[config.mk]
export PLATFORM = asap7
export DESIGN_NAME = amplitude_restorer
export DESIGN_NICKNAME = d
export VERILOG_FILES = /design/src/rtl/amplitude_restorer.sv
export SDC_FILE = /design/constraint.sdc
export NUM_CORES = 1
export LEC_CHECK = 0
export ABC_CLOCK_PERIOD_IN_PS = 160
export BUFFER_PORTS_ARGS = -buffer_cell BUFx3_ASAP7_75t_R
export CAP_MARGIN = 0
export CORE_UTILIZATION = 51
export CORNER = BC
export DETAILED_ROUTE_END_ITERATION = 12
export PLACE_DENSITY_LB_ADDON = 0.05
export SYNTH_ARGS = -nofsm -noshare
export SYNTH_HDL_FRONTEND = slang
export SYNTH_SLANG_ARGS = --single-unit
export TNS_END_PERCENT = 50
[constraint.sdc]
# times in ps, capacitances in fF
create_clock -name clk -period 160 [get_ports clk]
set_input_delay 0 -clock clk [delete_from_list [all_inputs] [get_ports clk]]
set_output_delay 0 -clock clk [all_outputs]
set_load 0.5 [all_outputs]
[src/rtl/amplitude_restorer.sv]
// Two-stage gain restorer: undoes an arithmetic-right-shift attenuator by shifting left
// with saturation to signed 8 bits, behind valid/ready handshakes on both sides.
module amplitude_restorer (
    input  logic       clk,
    input  logic       rst_n,
    input  logic [7:0] in_data,
    input  logic       in_valid,
    output logic       in_ready,
    input  logic [1:0] sel,
    input  logic       sel_load,
    output logic [7:0] out_data,
    output logic       out_sat,
    output logic       out_valid,
    input  logic       out_ready,
    output logic [7:0] sat_count,
    input  logic       clr_count
);

    logic [1:0]         active_sel;
    logic               s1_valid;
    logic signed [10:0] s1_prod;
    logic signed [10:0] in_ext;
    logic signed [10:0] in_shifted;
    logic               ready_s1;
    logic               ready_s2;
    logic [7:0]         sat_data;
    logic               sat_flag;

    // Eleven bits hold any 8-bit sample shifted by up to 3 without loss.
    assign in_ext     = {{3{in_data[7]}}, in_data};
    assign in_shifted = in_ext <<< active_sel;

    assign ready_s2 = !out_valid || out_ready;
    assign ready_s1 = !s1_valid || ready_s2;
    assign in_ready = ready_s1;

    always_ff @(posedge clk or negedge rst_n) begin
        if (!rst_n) begin
            active_sel <= 2'd0;
        end else if (sel_load) begin
            active_sel <= sel;
        end
    end

    // The gain is applied on entry, so in-flight samples keep the gain they were accepted with.
    always_ff @(posedge clk or negedge rst_n) begin
        if (!rst_n) begin
            s1_valid <= 1'b0;
            s1_prod  <= '0;
        end else if (ready_s1) begin
            s1_valid <= in_valid;
            if (in_valid) begin
                s1_prod <= in_shifted;
            end
        end
    end

    always_comb begin
        sat_data = s1_prod[7:0];
        sat_flag = 1'b0;
        if (s1_prod > 11'sd127) begin
            sat_data = 8'h7F;
            sat_flag = 1'b1;
        end else if (s1_prod < -11'sd128) begin
            sat_data = 8'h80;
            sat_flag = 1'b1;
        end
    end

    always_ff @(posedge clk or negedge rst_n) begin
        if (!rst_n) begin
            out_valid <= 1'b0;
            out_data  <= 8'h00;
            out_sat   <= 1'b0;
        end else if (ready_s2) begin
            out_valid <= s1_valid;
            if (s1_valid) begin
                out_data <= sat_data;
                out_sat  <= sat_flag;
            end
        end
    end

    // Clear wins over a same-cycle increment; the count sticks at 255.
    always_ff @(posedge clk or negedge rst_n) begin
        if (!rst_n) begin
            sat_count <= 8'd0;
        end else if (clr_count) begin
            sat_count <= 8'd0;
        end else if (out_valid && out_ready && out_sat && (sat_count != 8'hFF)) begin
            sat_count <= sat_count + 8'd1;
        end
    end

endmodule
==> impl_metrics.env, run 1 <==
export IMPL_groute_layer_m2_usage_pct=18.7
export IMPL_max_clock_freq_mhz=6150
export IMPL_violations="setup timing"
export IMPL_clkSlewWorstSetupHoldPaths_ps=22
export IMPL_status="finished with violations"
export IMPL_cts_root_buffer="BUFx2_ASAP7_75t_R"
export IMPL_drt_first_pass_iters=4
export IMPL_insertion_delay_ps=37
export IMPL_postRouteAntennaNets=0
export IMPL_wire_per_inst_um=1.39
export IMPL_critical_path_top_delay_family="simple AND/OR/NAND/NOR gates"
export IMPL_cts_htree_levels=2
export IMPL_timing_critical_path_buf_inv=0
export IMPL_ys_top_cells_by_area="DFFASRHQNx1_ASAP7_75t_R 46%, INVx1_ASAP7_75t_R 5.7%, OR3x1_ASAP7_75t_R 5.0%"
export IMPL_placement_io_buffers=34
export IMPL_layout_drive_gt1_share_pct=41.9
export IMPL_grt_start_max_net_pins=33
export IMPL_hold_worst_slack_ps=1.03
export IMPL_hp_class="primary input to flip-flop"
export IMPL_post_synth_cell_area_avg_sq_um=0.141
export IMPL_skew_ps=2.77
export IMPL_postSynthRegisterBits=32
export IMPL_synth_top_area_cell="DFFASRHQNx1_ASAP7_75t_R"
export IMPL_final_routed_drc_violation_total=0
export IMPL_synth_compound_gate_area_share_pct=22.9
export IMPL_power_density_cell_area_nw_per_um2=22000
export IMPL_path_cells="OR3x1 > OR4x1 > AO21x1 > OA211x2"
export IMPL_cts_inserted_buffers=5
export IMPL_endpoint_kind="flip-flop"
export IMPL_routed_via_count=2090
export IMPL_power_leakage_nw=19.0
export IMPL_netlist_instances=186
export IMPL_groute_layer_m4_usage_pct=3.02
export IMPL_grt_first_pass_wirelength_um=855
export IMPL_mappedNetlistArea_sq_um=26.2
export IMPL_post_synth_top_area_fraction_pct=46.4
export IMPL_placedCellCount=314
export IMPL_simple_gate_share_of_the_synthesized_area_pct=21.8
export IMPL_boundaryPins=35
export IMPL_routabilityCongestion=0.549
export IMPL_vias_in_the_first_global_route=1868
export IMPL_detail_route_vias_per_cell=5.81
export IMPL_grt_most_used_layer="M2"
export IMPL_synth_xor_area_share_pct=0
export IMPL_count_of_antenna_diodes_in_the_layout=0
export IMPL_yosysWarningCount=1
export IMPL_arrival_ps=198
export IMPL_layout_cells_non_filler=360
export IMPL_dp_hpwl_um=360
export IMPL_cpMaxStageDelayCell="DFFASRHQNx1_ASAP7_75t_R"
export IMPL_fp_dieArea_sq_um=84.0
export IMPL_setup_viol=3
export IMPL_timing_max_transition_violations_final=0
export IMPL_synthToLayoutAreaGrowth_pct=40.3
export IMPL_endpoint_required_time_on_the_critical_path_ps=196
export IMPL_ys_seq_area_share_pct=46.4
export IMPL_largest_family_of_logic_cells_by_synthesized_area="compound AO/OA/AOI/OAI gates"
export IMPL_detailedRoute_firstIterationViolations=25
export IMPL_cts_tree="done"
export IMPL_synth_cell_type_count=30
export IMPL_floorplan_core_area_sq_um=50.0
export IMPL_max_cap_viol_count=0
export IMPL_layout_core_utilization_pct=73.4
export IMPL_max_slew_margin_pct=68.3
export IMPL_finalHoldViolations=0
export IMPL_final_period_utilization_pct=102
export IMPL_synthAdderAreaFrac_pct=0
export IMPL_floorplan_initialDensity_pct=52.3
export IMPL_period_minus_slack_ps=163
export IMPL_grt_m3_usage_pct=14.2
export IMPL_tritoncts_num_sinks=32
export IMPL_worst_pin_slew_ps=101
export IMPL_final_critical_path_setup_slack_ps=-2.55
export IMPL_cts_root_to_sink_buffers=2
export IMPL_horizontal_die_dimension_um=9.16
export IMPL_routed_wl_um=499
export IMPL_globalRoute_totalOverflow=0
export IMPL_worst_setup_path_start_kind="flip-flop"
export IMPL_unrepaired_setup_endpoints_after_global_routing="true"
export IMPL_final_net_count=323
export IMPL_criticalPathCategory="flip-flop to flip-flop"
export IMPL_peak_supply_drop_uv=5140
export IMPL_crit_path_max_fanout=4
export IMPL_groute_usage_overall_pct=7.78
export IMPL_fp_row_count=26
export IMPL_die_height_um=9.16
export IMPL_critical_path_max_stage_delay_ps=53
## flip-flops by register name (all words and copies together) (netlist names)
register    count
s1_prod        11
out_data        8
sat_count       8
active_sel      2
out_sat         1
out_valid       1
s1_valid        1
## area by class of cell
class,instances,area (sq um)
inverters,34,1.49
multi-input cells,111,11.9
clock buffers,7,0.671
tie cells,32,1.40
well taps,52,1.52
clock inverters,1,0.0729
fillers,267,13.3
flip-flops and latches,32,12.1
repair buffers,91,7.55
## path summary, 6_finish.rpt
kind                              start  slack [ps]  cells past startpoint           end
max                        sat_count[3]          -3                      4  sat_count[3]
min                            in_valid           1                      5      s1_valid
max reg2reg                sat_count[3]          -3                      4  sat_count[3]
min reg2reg                  s1_prod[6]          38                      1    s1_prod[6]
max in group asynchronous         rst_n         128                      4  sat_count[2]
min in group asynchronous         rst_n          11                      4   out_data[5]
## synthesized netlist by cell type, drive strengths merged
cell type and number:
AND2 11, AND3 7, AND4 3, AND5 1, AO21 13, AO221 1
AOI21 4, AOI211 4, AOI221 1, BUF 8, DFFASRHQN 32, INV 34
NAND2 9, NOR2 8, NOR3 1, OA21 4, OA211 9, OA22 1
OAI21 6, OAI22 7, OR2 1, OR3 15, OR4 3, OR5 2
TIEHI 1
## per-stage QoR
stage	TNS, ps	cell area (sq um)	setup WS [ps]	power [mW]
after detailed placement	-14.8	32.9	-5.11	0.596
final	-5.08	36.7	-2.55	0.808
after floorplan	-11.2	27.5	-4.53	0.511
after CTS	0	36.6	0.0429	0.812
after global placement	-3.50	32.9	-1.94	0.596
after global routing	-16.9	36.7	-5.17	0.837
## power breakdown
group,switching [mW],total (mW),internal [mW]
registers,0.0367,0.333,0.296
logic,0.125,0.277,0.151
clock network,0.104,0.199,0.0952
## worst min-delay path: stages
cell and delay, ps:
BUFx2_ASAP7_75t_R 11, BUFx3_ASAP7_75t_R 14, BUFx2_ASAP7_75t_R 15, INVx1_ASAP7_75t_R 6, NAND2x1_ASAP7_75t_R 6
## layout by cell type, fill, tap and decap left out, drive strengths merged, types with 2 or more instances in the layout
cell type  netlist  routed
AOI21            4       4
NOR2             8       8
OA21             4       4
TIEHI            1      32
AO21            13      13
OR3             15      15
OAI21            6       6
INV             34      35
OA211            9       9
OR5              2       2
DFFASRHQN       32      32
AOI211           4       4
AND4             3       3
OR4              3       3
AND2            11      11
OAI22            7       7
AND3             7       7
BUF              8      98
NAND2            9       9
## routing by layer
metal  routed length (um)  vias to the layer above  share of wire (%)
M5                     13                        0                2.6
M1                      -                      843                  -
M2                    198                     1101                 40
M7                      0                        -                  0
M6                      0                        0                  0
M3                    236                      125                 47
M4                     51                       21                 10
## repair_timing
item                                    in CTS  in global routing
endpoints found under the hold margin       56                  0
gates resized for setup                      1                  1
pin swaps                                    0                  6
endpoints found under the setup margin       6                  7
hold buffers                                32                  0
setup buffers                                5                  1
## kinds of logic (layout without fill, tap and decap cells)
family	Yosys count	after routing
AO/OA/AOI/OAI	50	50
buffers and inverters	42	133
flip-flops	32	32
other	1	32
AND/OR/NAND/NOR	61	61
No activity file was read; power rests on OpenSTA's default activity.
==> run 2: changes to the inputs <==
- BUFFER_PORTS_ARGS: -buffer_cell BUFx3_ASAP7_75t_R -> not set
- CORE_UTILIZATION: 51 -> 56
- DONT_BUFFER_PORTS: not set -> 1
==> run 2 against run 1 <==
Effect of this change: the flow now finishes without violations; combinational power decreased by 11%; clock skew increased by 0.14 ps; register-to-register slack improved by 4 ps.
==> impl_metrics.env, run 2 (synthesis results as in run 1) <==
export IMPL_fp_row_count=25
export IMPL_critical_path_top_delay_family="flip-flops"
export IMPL_routed_via_count=2012
export IMPL_endpoint_kind="flip-flop"
export IMPL_vias_in_the_first_global_route=1955
export IMPL_wire_per_inst_um=1.46
export IMPL_critical_path_max_stage_delay_ps=53
export IMPL_floorplan_initialDensity_pct=57.0
export IMPL_cts_htree_levels=2
export IMPL_synthToLayoutAreaGrowth_pct=33.2
export IMPL_drt_first_pass_iters=3
export IMPL_power_leakage_nw=17.1
export IMPL_cpMaxStageDelayCell="DFFASRHQNx1_ASAP7_75t_R"
export IMPL_final_common_cell="BUFx2_ASAP7_75t_R"
export IMPL_unrepaired_setup_endpoints_after_global_routing="true"
export IMPL_critical_path_most_common_cell="AOI21x1_ASAP7_75t_R"
export IMPL_globalRoute_totalOverflow=0
export IMPL_skew_ps=2.91
export IMPL_final_period_utilization_pct=99.2
export IMPL_cts_root_buffer="BUFx2_ASAP7_75t_R"
export IMPL_detail_route_vias_per_cell=5.94
export IMPL_arrival_ps=183
export IMPL_reg_largest_list="s1_prod: 11 flops, out_data: 8 flops, sat_count: 8 flops"
export IMPL_power_density_cell_area_nw_per_um2=22300
export IMPL_criticalPathCategory="flip-flop to flip-flop"
export IMPL_fillers=222
export IMPL_final_net_count=304
export IMPL_timing_max_transition_violations_final=0
export IMPL_worst_setup_path_start_kind="flip-flop"
export IMPL_setup_viol=0
export IMPL_cts_root_to_sink_buffers=2
export IMPL_count_of_antenna_diodes_in_the_layout=0
export IMPL_largest_reg_flops=11
export IMPL_path_cells="BUFx6f > AND2x4 > AOI21x1 > BUFx3 > OA211x2 > AOI21x1"
export IMPL_hp_class="primary input to flip-flop"
export IMPL_detailedRoute_firstIterationViolations=36
export IMPL_period_minus_slack_ps=159
export IMPL_layout_core_utilization_pct=75.9
export IMPL_power_share_switching_pct=34.3
export IMPL_grt_start_max_net_pins=33
export IMPL_clkSlewWorstSetupHoldPaths_ps=23
export IMPL_floorplan_core_area_sq_um=45.9
export IMPL_endpoint_required_time_on_the_critical_path_ps=184
export IMPL_dp_hpwl_um=361
export IMPL_routabilityCongestion=0.563
export IMPL_placedCellCount=276
export IMPL_clk_pwr_share_pct=25.8
export IMPL_postRouteAntennaNets=0
export IMPL_final_routed_drc_violation_total=0
export IMPL_max_cap_viol_count=0
export IMPL_grt_first_pass_wirelength_um=831
export IMPL_max_clock_freq_mhz=6300
export IMPL_routed_wl_um=496
export IMPL_finalHoldViolations=0
export IMPL_max_slew_margin_pct=66.5
export IMPL_crit_path_max_fanout=12
export IMPL_die_height_um=8.84
export IMPL_register_area_sq_um=12.1
export IMPL_mostFrequentLayoutCells="50 x BUFx2_ASAP7_75t_R, 34 x INVx1_ASAP7_75t_R, 32 x DFFASRHQNx1_ASAP7_75t_R, 32 x TIEHIx1_ASAP7_75t_R, 26 x BUFx3_ASAP7_75t_R"
export IMPL_boundaryPins=35
export IMPL_placement_io_buffers=0
export IMPL_layout_drive_gt1_share_pct=37.7
export IMPL_cts_tree="done"
export IMPL_horizontal_die_dimension_um=8.84
export IMPL_insertion_delay_ps=37
export IMPL_total_switching_power_mw=0.267
export IMPL_groute_usage_overall_pct=8.27
export IMPL_status="finished clean"
export IMPL_fp_dieArea_sq_um=78.1
export IMPL_peak_supply_drop_uv=5580
export IMPL_worst_pin_slew_ps=107
export IMPL_registers_top_by_ff_count="s1_prod"
export IMPL_timing_critical_path_buf_inv=2
export IMPL_cts_inserted_buffers=5
export IMPL_power_report_internal_total_mw=0.512
export IMPL_power_sequential_fraction_pct=42.5
export IMPL_tritoncts_num_sinks=32
export IMPL_multi_input_comb_area_sq_um=11.9
export IMPL_layout_cells_non_filler=339
export IMPL_comb_power_share_pct=31.7
==> run 2: cell count changes in the layout (fill, tap and decap cells not counted) <==
cell                delta
BUFx2_ASAP7_75t_R     +12
OR3x2_ASAP7_75t_R      -1
AND2x2_ASAP7_75t_R     -1
BUFx3_ASAP7_75t_R     -32
INVx4_ASAP7_75t_R      +1
OR3x1_ASAP7_75t_R      +1
AND2x4_ASAP7_75t_R     +1
==> run 2: worst min-delay path: cells and delay by family <==
kind / cells / cell delay, ps
compound gates: 2 / 22
buf+inv: 1 / 11
simple gates: 2 / 19
==> run 2: final timing paths <==
| check | from | endpoint | slack [ps] | cells past startpoint |
|---|---|---|---|---|
| worst max register to register | active_sel[0] | s1_prod[2] | 1 | 6 |
| worst min register to register | s1_prod[6] | s1_prod[6] | 38 | 1 |
| max in group asynchronous | rst_n | out_data[1] | 125 | 4 |
| worst max-delay path | active_sel[0] | s1_prod[2] | 1 | 6 |
| min in group asynchronous | rst_n | sat_count[6] | 8 | 4 |
| worst min-delay path | in_data[3] | s1_prod[5] | 1 | 5 |
==> run 2: layout make-up <==
type | count | share of cell area [%]
tap | 50 | 4.18
multi-input combinational | 111 | 34.2
tie | 32 | 4.02
timing repair buffer | 72 | 16.4
sequential | 32 | 34.8
inverter | 34 | 4.27
clock inverter | 2 | 0.460
clock buffer | 6 | 1.71
==> run 2: repair_timing <==
item | 4_1_cts | 5_1_grt
hold buffers | 45 | 1
pin swaps | 0 | 6
resized for setup | 1 | 2
cloned | 0 | 0
hold endpoints to repair | 64 | 1
endpoints found under the setup margin | 7 | 6
setup buffers | 6 | 3
==> run 2: power by group through the flow <==
stage	combinational [mW]	clock, mW	sequential (mW)
floorplan	0.175	0	0.336
finish	0.247	0.201	0.331
global route	0.260	0.210	0.334
CTS	0.242	0.203	0.332
global placement	0.193	0	0.340
detailed placement	0.196	0	0.341
==> run 2: layer usage <==
layer  track usage [%]  routed length (um)
M6                   0                   0
M4                3.35                  50
M7                   0                   0
M3                17.7                 259
M5                2.01                   9
M2                16.9                 177
==> run 2: stage by stage <==
stage	hold WS, ps	setup WS, ps	instance area [sq um]	total power [mW]	TNS [ps]
after floorplan	-16.9	-4.53	27.5	0.511	-11.2
after global placement	-16.3	-5.63	29.7	0.533	-6.25
after detailed placement	-16.2	-10.0	29.7	0.537	-19.4
after CTS	0.109	0.114	34.5	0.777	0
after global routing	0.583	-1.01	34.9	0.804	-3.36
final	1.17	1.23	34.9	0.779	0
==> run 3: changes to the inputs <==
- CORE_UTILIZATION: 56 -> 58
- CTS_BUF_LIST: not set -> BUFx8_ASAP7_75t_R
==> run 3 against run 2 <==
Effect of this change: the flow now finishes with violations (setup timing); register-to-register slack got worse by 2 ps; global-route usage increased by 0.46 points; worst setup slack got worse by 2.3 ps; fmax decreased by 1.4%; critical path type unchanged.
==> impl_metrics.env, run 3 (synthesis results as in run 1) <==
export IMPL_status="finished with violations"
export IMPL_violations="setup timing"
export IMPL_fillers=196
export IMPL_worstReg2RegStart="sat_count[1]"
export IMPL_globalRoute_totalOverflow=0
export IMPL_final_routed_drc_violation_total=0
export IMPL_boundaryPins=35
export IMPL_endpoint_kind="flip-flop"
export IMPL_grt_first_pass_wirelength_um=843
export IMPL_largest_reg_flops=11
export IMPL_power_leakage_nw=16.4
export IMPL_wire_per_inst_um=1.58
export IMPL_endpoint_of_the_lowest_slack_register_to_register_path="sat_count[4]"
export IMPL_critical_path_max_stage_delay_ps=47
export IMPL_vias_in_the_first_global_route=1911
export IMPL_max_slew_margin_pct=68.4
export IMPL_routabilityCongestion=0.557
export IMPL_endpoint_required_time_on_the_critical_path_ps=182
export IMPL_placement_setup_worst_slack_ps=-3.86
export IMPL_placement_io_buffers=0
export IMPL_placedCellCount=274
export IMPL_final_net_count=293
export IMPL_timing_max_transition_violations_final=0
export IMPL_layout_drive_gt1_share_pct=35.0
export IMPL_criticalPathCategory="flip-flop to flip-flop"
export IMPL_path_cells="OR3x1 > OR5x1 > OAI21x1 > AND3x1"
export IMPL_max_cap_viol_count=0
export IMPL_rr_worst_depth=4
export IMPL_drt_first_pass_iters=4
export IMPL_groute_usage_overall_pct=8.73
export IMPL_m2_length_um=178
export IMPL_stdcell_area_sq_um=34.1
export IMPL_grt_start_max_net_pins=33
export IMPL_routed_wl_um=515
export IMPL_insertion_delay_ps=35
export IMPL_hp_class="primary input to flip-flop"
export IMPL_dp_hpwl_um=377
export IMPL_cts_root_to_sink_buffers=2
export IMPL_fp_dieArea_sq_um=76.0
export IMPL_registers_top_by_ff_count="s1_prod"
export IMPL_cts_inserted_buffers=5
export IMPL_min_delay_path_depth=4
export IMPL_cpMaxStageDelayCell="DFFASRHQNx1_ASAP7_75t_R"
export IMPL_detailedRoute_firstIterationViolations=15
export IMPL_finalHoldViolations=0
export IMPL_cts_root_buffer="BUFx8_ASAP7_75t_R"
export IMPL_worst_hold_startpoint="in_data[0]"
export IMPL_setup_viol=1
export IMPL_detail_route_vias_per_cell=6.24
export IMPL_floorplan_initialDensity_pct=60.8
export IMPL_max_clock_freq_mhz=6210
export IMPL_postRouteAntennaNets=0
export IMPL_final_critical_path_setup_slack_ps=-1.05
export IMPL_reg_largest_list="s1_prod: 11 flops, out_data: 8 flops, sat_count: 8 flops"
export IMPL_unrepaired_setup_endpoints_after_global_routing="true"
export IMPL_die_height_um=8.72
export IMPL_placedInstanceArea_sq_um=29.7
export IMPL_routed_wl_m3_um=254
export IMPL_clkSlewWorstSetupHoldPaths_ps=10
export IMPL_hold_worst_slack_ps=0.810
export IMPL_worst_hold_path_endpoint="s1_prod[0]"
export IMPL_power_density_cell_area_nw_per_um2=24100
export IMPL_horizontal_die_dimension_um=8.72
export IMPL_fp_row_count=24
export IMPL_final_period_utilization_pct=101
export IMPL_cts_tree="done"
export IMPL_cts_htree_levels=2
export IMPL_worst_setup_path_start_kind="flip-flop"
export IMPL_power_mw=0.822
export IMPL_count_of_antenna_diodes_in_the_layout=0
export IMPL_skew_ps=1.30
export IMPL_period_minus_slack_ps=161
export IMPL_peak_supply_drop_uv=5850
export IMPL_layout_cells_non_filler=325
export IMPL_final_common_cell="BUFx2_ASAP7_75t_R"
export IMPL_arrival_ps=184
export IMPL_routed_via_count=2029
export IMPL_floorplan_core_area_sq_um=43.0
export IMPL_r2r_setup_slack_ps=-1
export IMPL_m4RoutedLength_um=70
export IMPL_synthToLayoutAreaGrowth_pct=30.3
export IMPL_setup_total_negative_slack_ps=-1.05
export IMPL_tritoncts_num_sinks=32
export IMPL_layout_core_utilization_pct=79.2
export IMPL_worst_pin_slew_ps=101
export IMPL_crit_path_max_fanout=4
export IMPL_mostFrequentLayoutCells="39 x BUFx2_ASAP7_75t_R, 35 x INVx1_ASAP7_75t_R, 32 x DFFASRHQNx1_ASAP7_75t_R, 32 x TIEHIx1_ASAP7_75t_R, 21 x BUFx3_ASAP7_75t_R"
run 3: cell types whose count changed in the layout (fill, tap and decap cells not counted):
cell                delta
AND2x2_ASAP7_75t_R     +1
INVx2_ASAP7_75t_R      +1
INVx3_ASAP7_75t_R      -1
BUFx12_ASAP7_75t_R     -1
AND2x4_ASAP7_75t_R     -1
BUFx8_ASAP7_75t_R      +5
BUFx2_ASAP7_75t_R     -11
INVx4_ASAP7_75t_R      -1
OR3x1_ASAP7_75t_R      -1
BUFx3_ASAP7_75t_R      -5
INVx1_ASAP7_75t_R      +1
OR3x2_ASAP7_75t_R      +1
run 3: cell type report:
class	instances	area, sq um	area share [%]
inverters	34	1.49	4.36
well taps	48	1.40	4.10
multi-input cells	111	11.9	34.8
clock inverters	2	0.102	0.299
tie cells	32	1.40	4.10
clock buffers	5	0.875	2.57
flip-flops and latches	32	12.1	35.6
repair buffers	61	4.83	14.2
run 3: critical path, delay by kind of cell (launching register included):
| family | cells | cell delay (ps) |
|---|---|---|
| AOI/OAI and AO/OA | 1 | 12 |
| DFF | 1 | 47 |
| and+or+nand+nor | 3 | 89 |
run 3: timing repair:
item / 4_1_cts / 5_1_grt
hold endpoints to repair: 64 / 0
gates resized for setup: 1 / 1
hold buffers: 39 / 0
setup buffers: 0 / 5
setup endpoints to repair: 2 / 7
pin swaps: 0 / 3
run 3: how the worst max path moves through the flow:
stage | start | to | slack, ps | depth (start not counted)
floorplan | sat_count[0] | sat_count[4] | -5 | 4
CTS | sat_count[2] | sat_count[4] | -4 | 4
global route | sat_count[5] | sat_count[6] | -1 | 4
detailed placement | sat_count[1] | sat_count[1] | -4 | 5
finish | sat_count[1] | sat_count[4] | -1 | 4
global placement | sat_count[1] | sat_count[1] | 0.9 | 5
run 3: power by group:
group	internal [mW]	total (mW)	switching (mW)	leakage, nW
registers	0.299	0.336	0.0369	3.61
logic	0.119	0.240	0.121	12.0
clock network	0.145	0.246	0.102	0.810
total	0.562	0.822	0.260	16.4
run 3: metal layers:
layer / track usage, % / part of all wire [%]
M2: 18.2 / 35
M3: 17.5 / 49
M4: 4.72 / 14
M5: 2.24 / 2.3
M6: 0 / 0
M7: 0 / 0
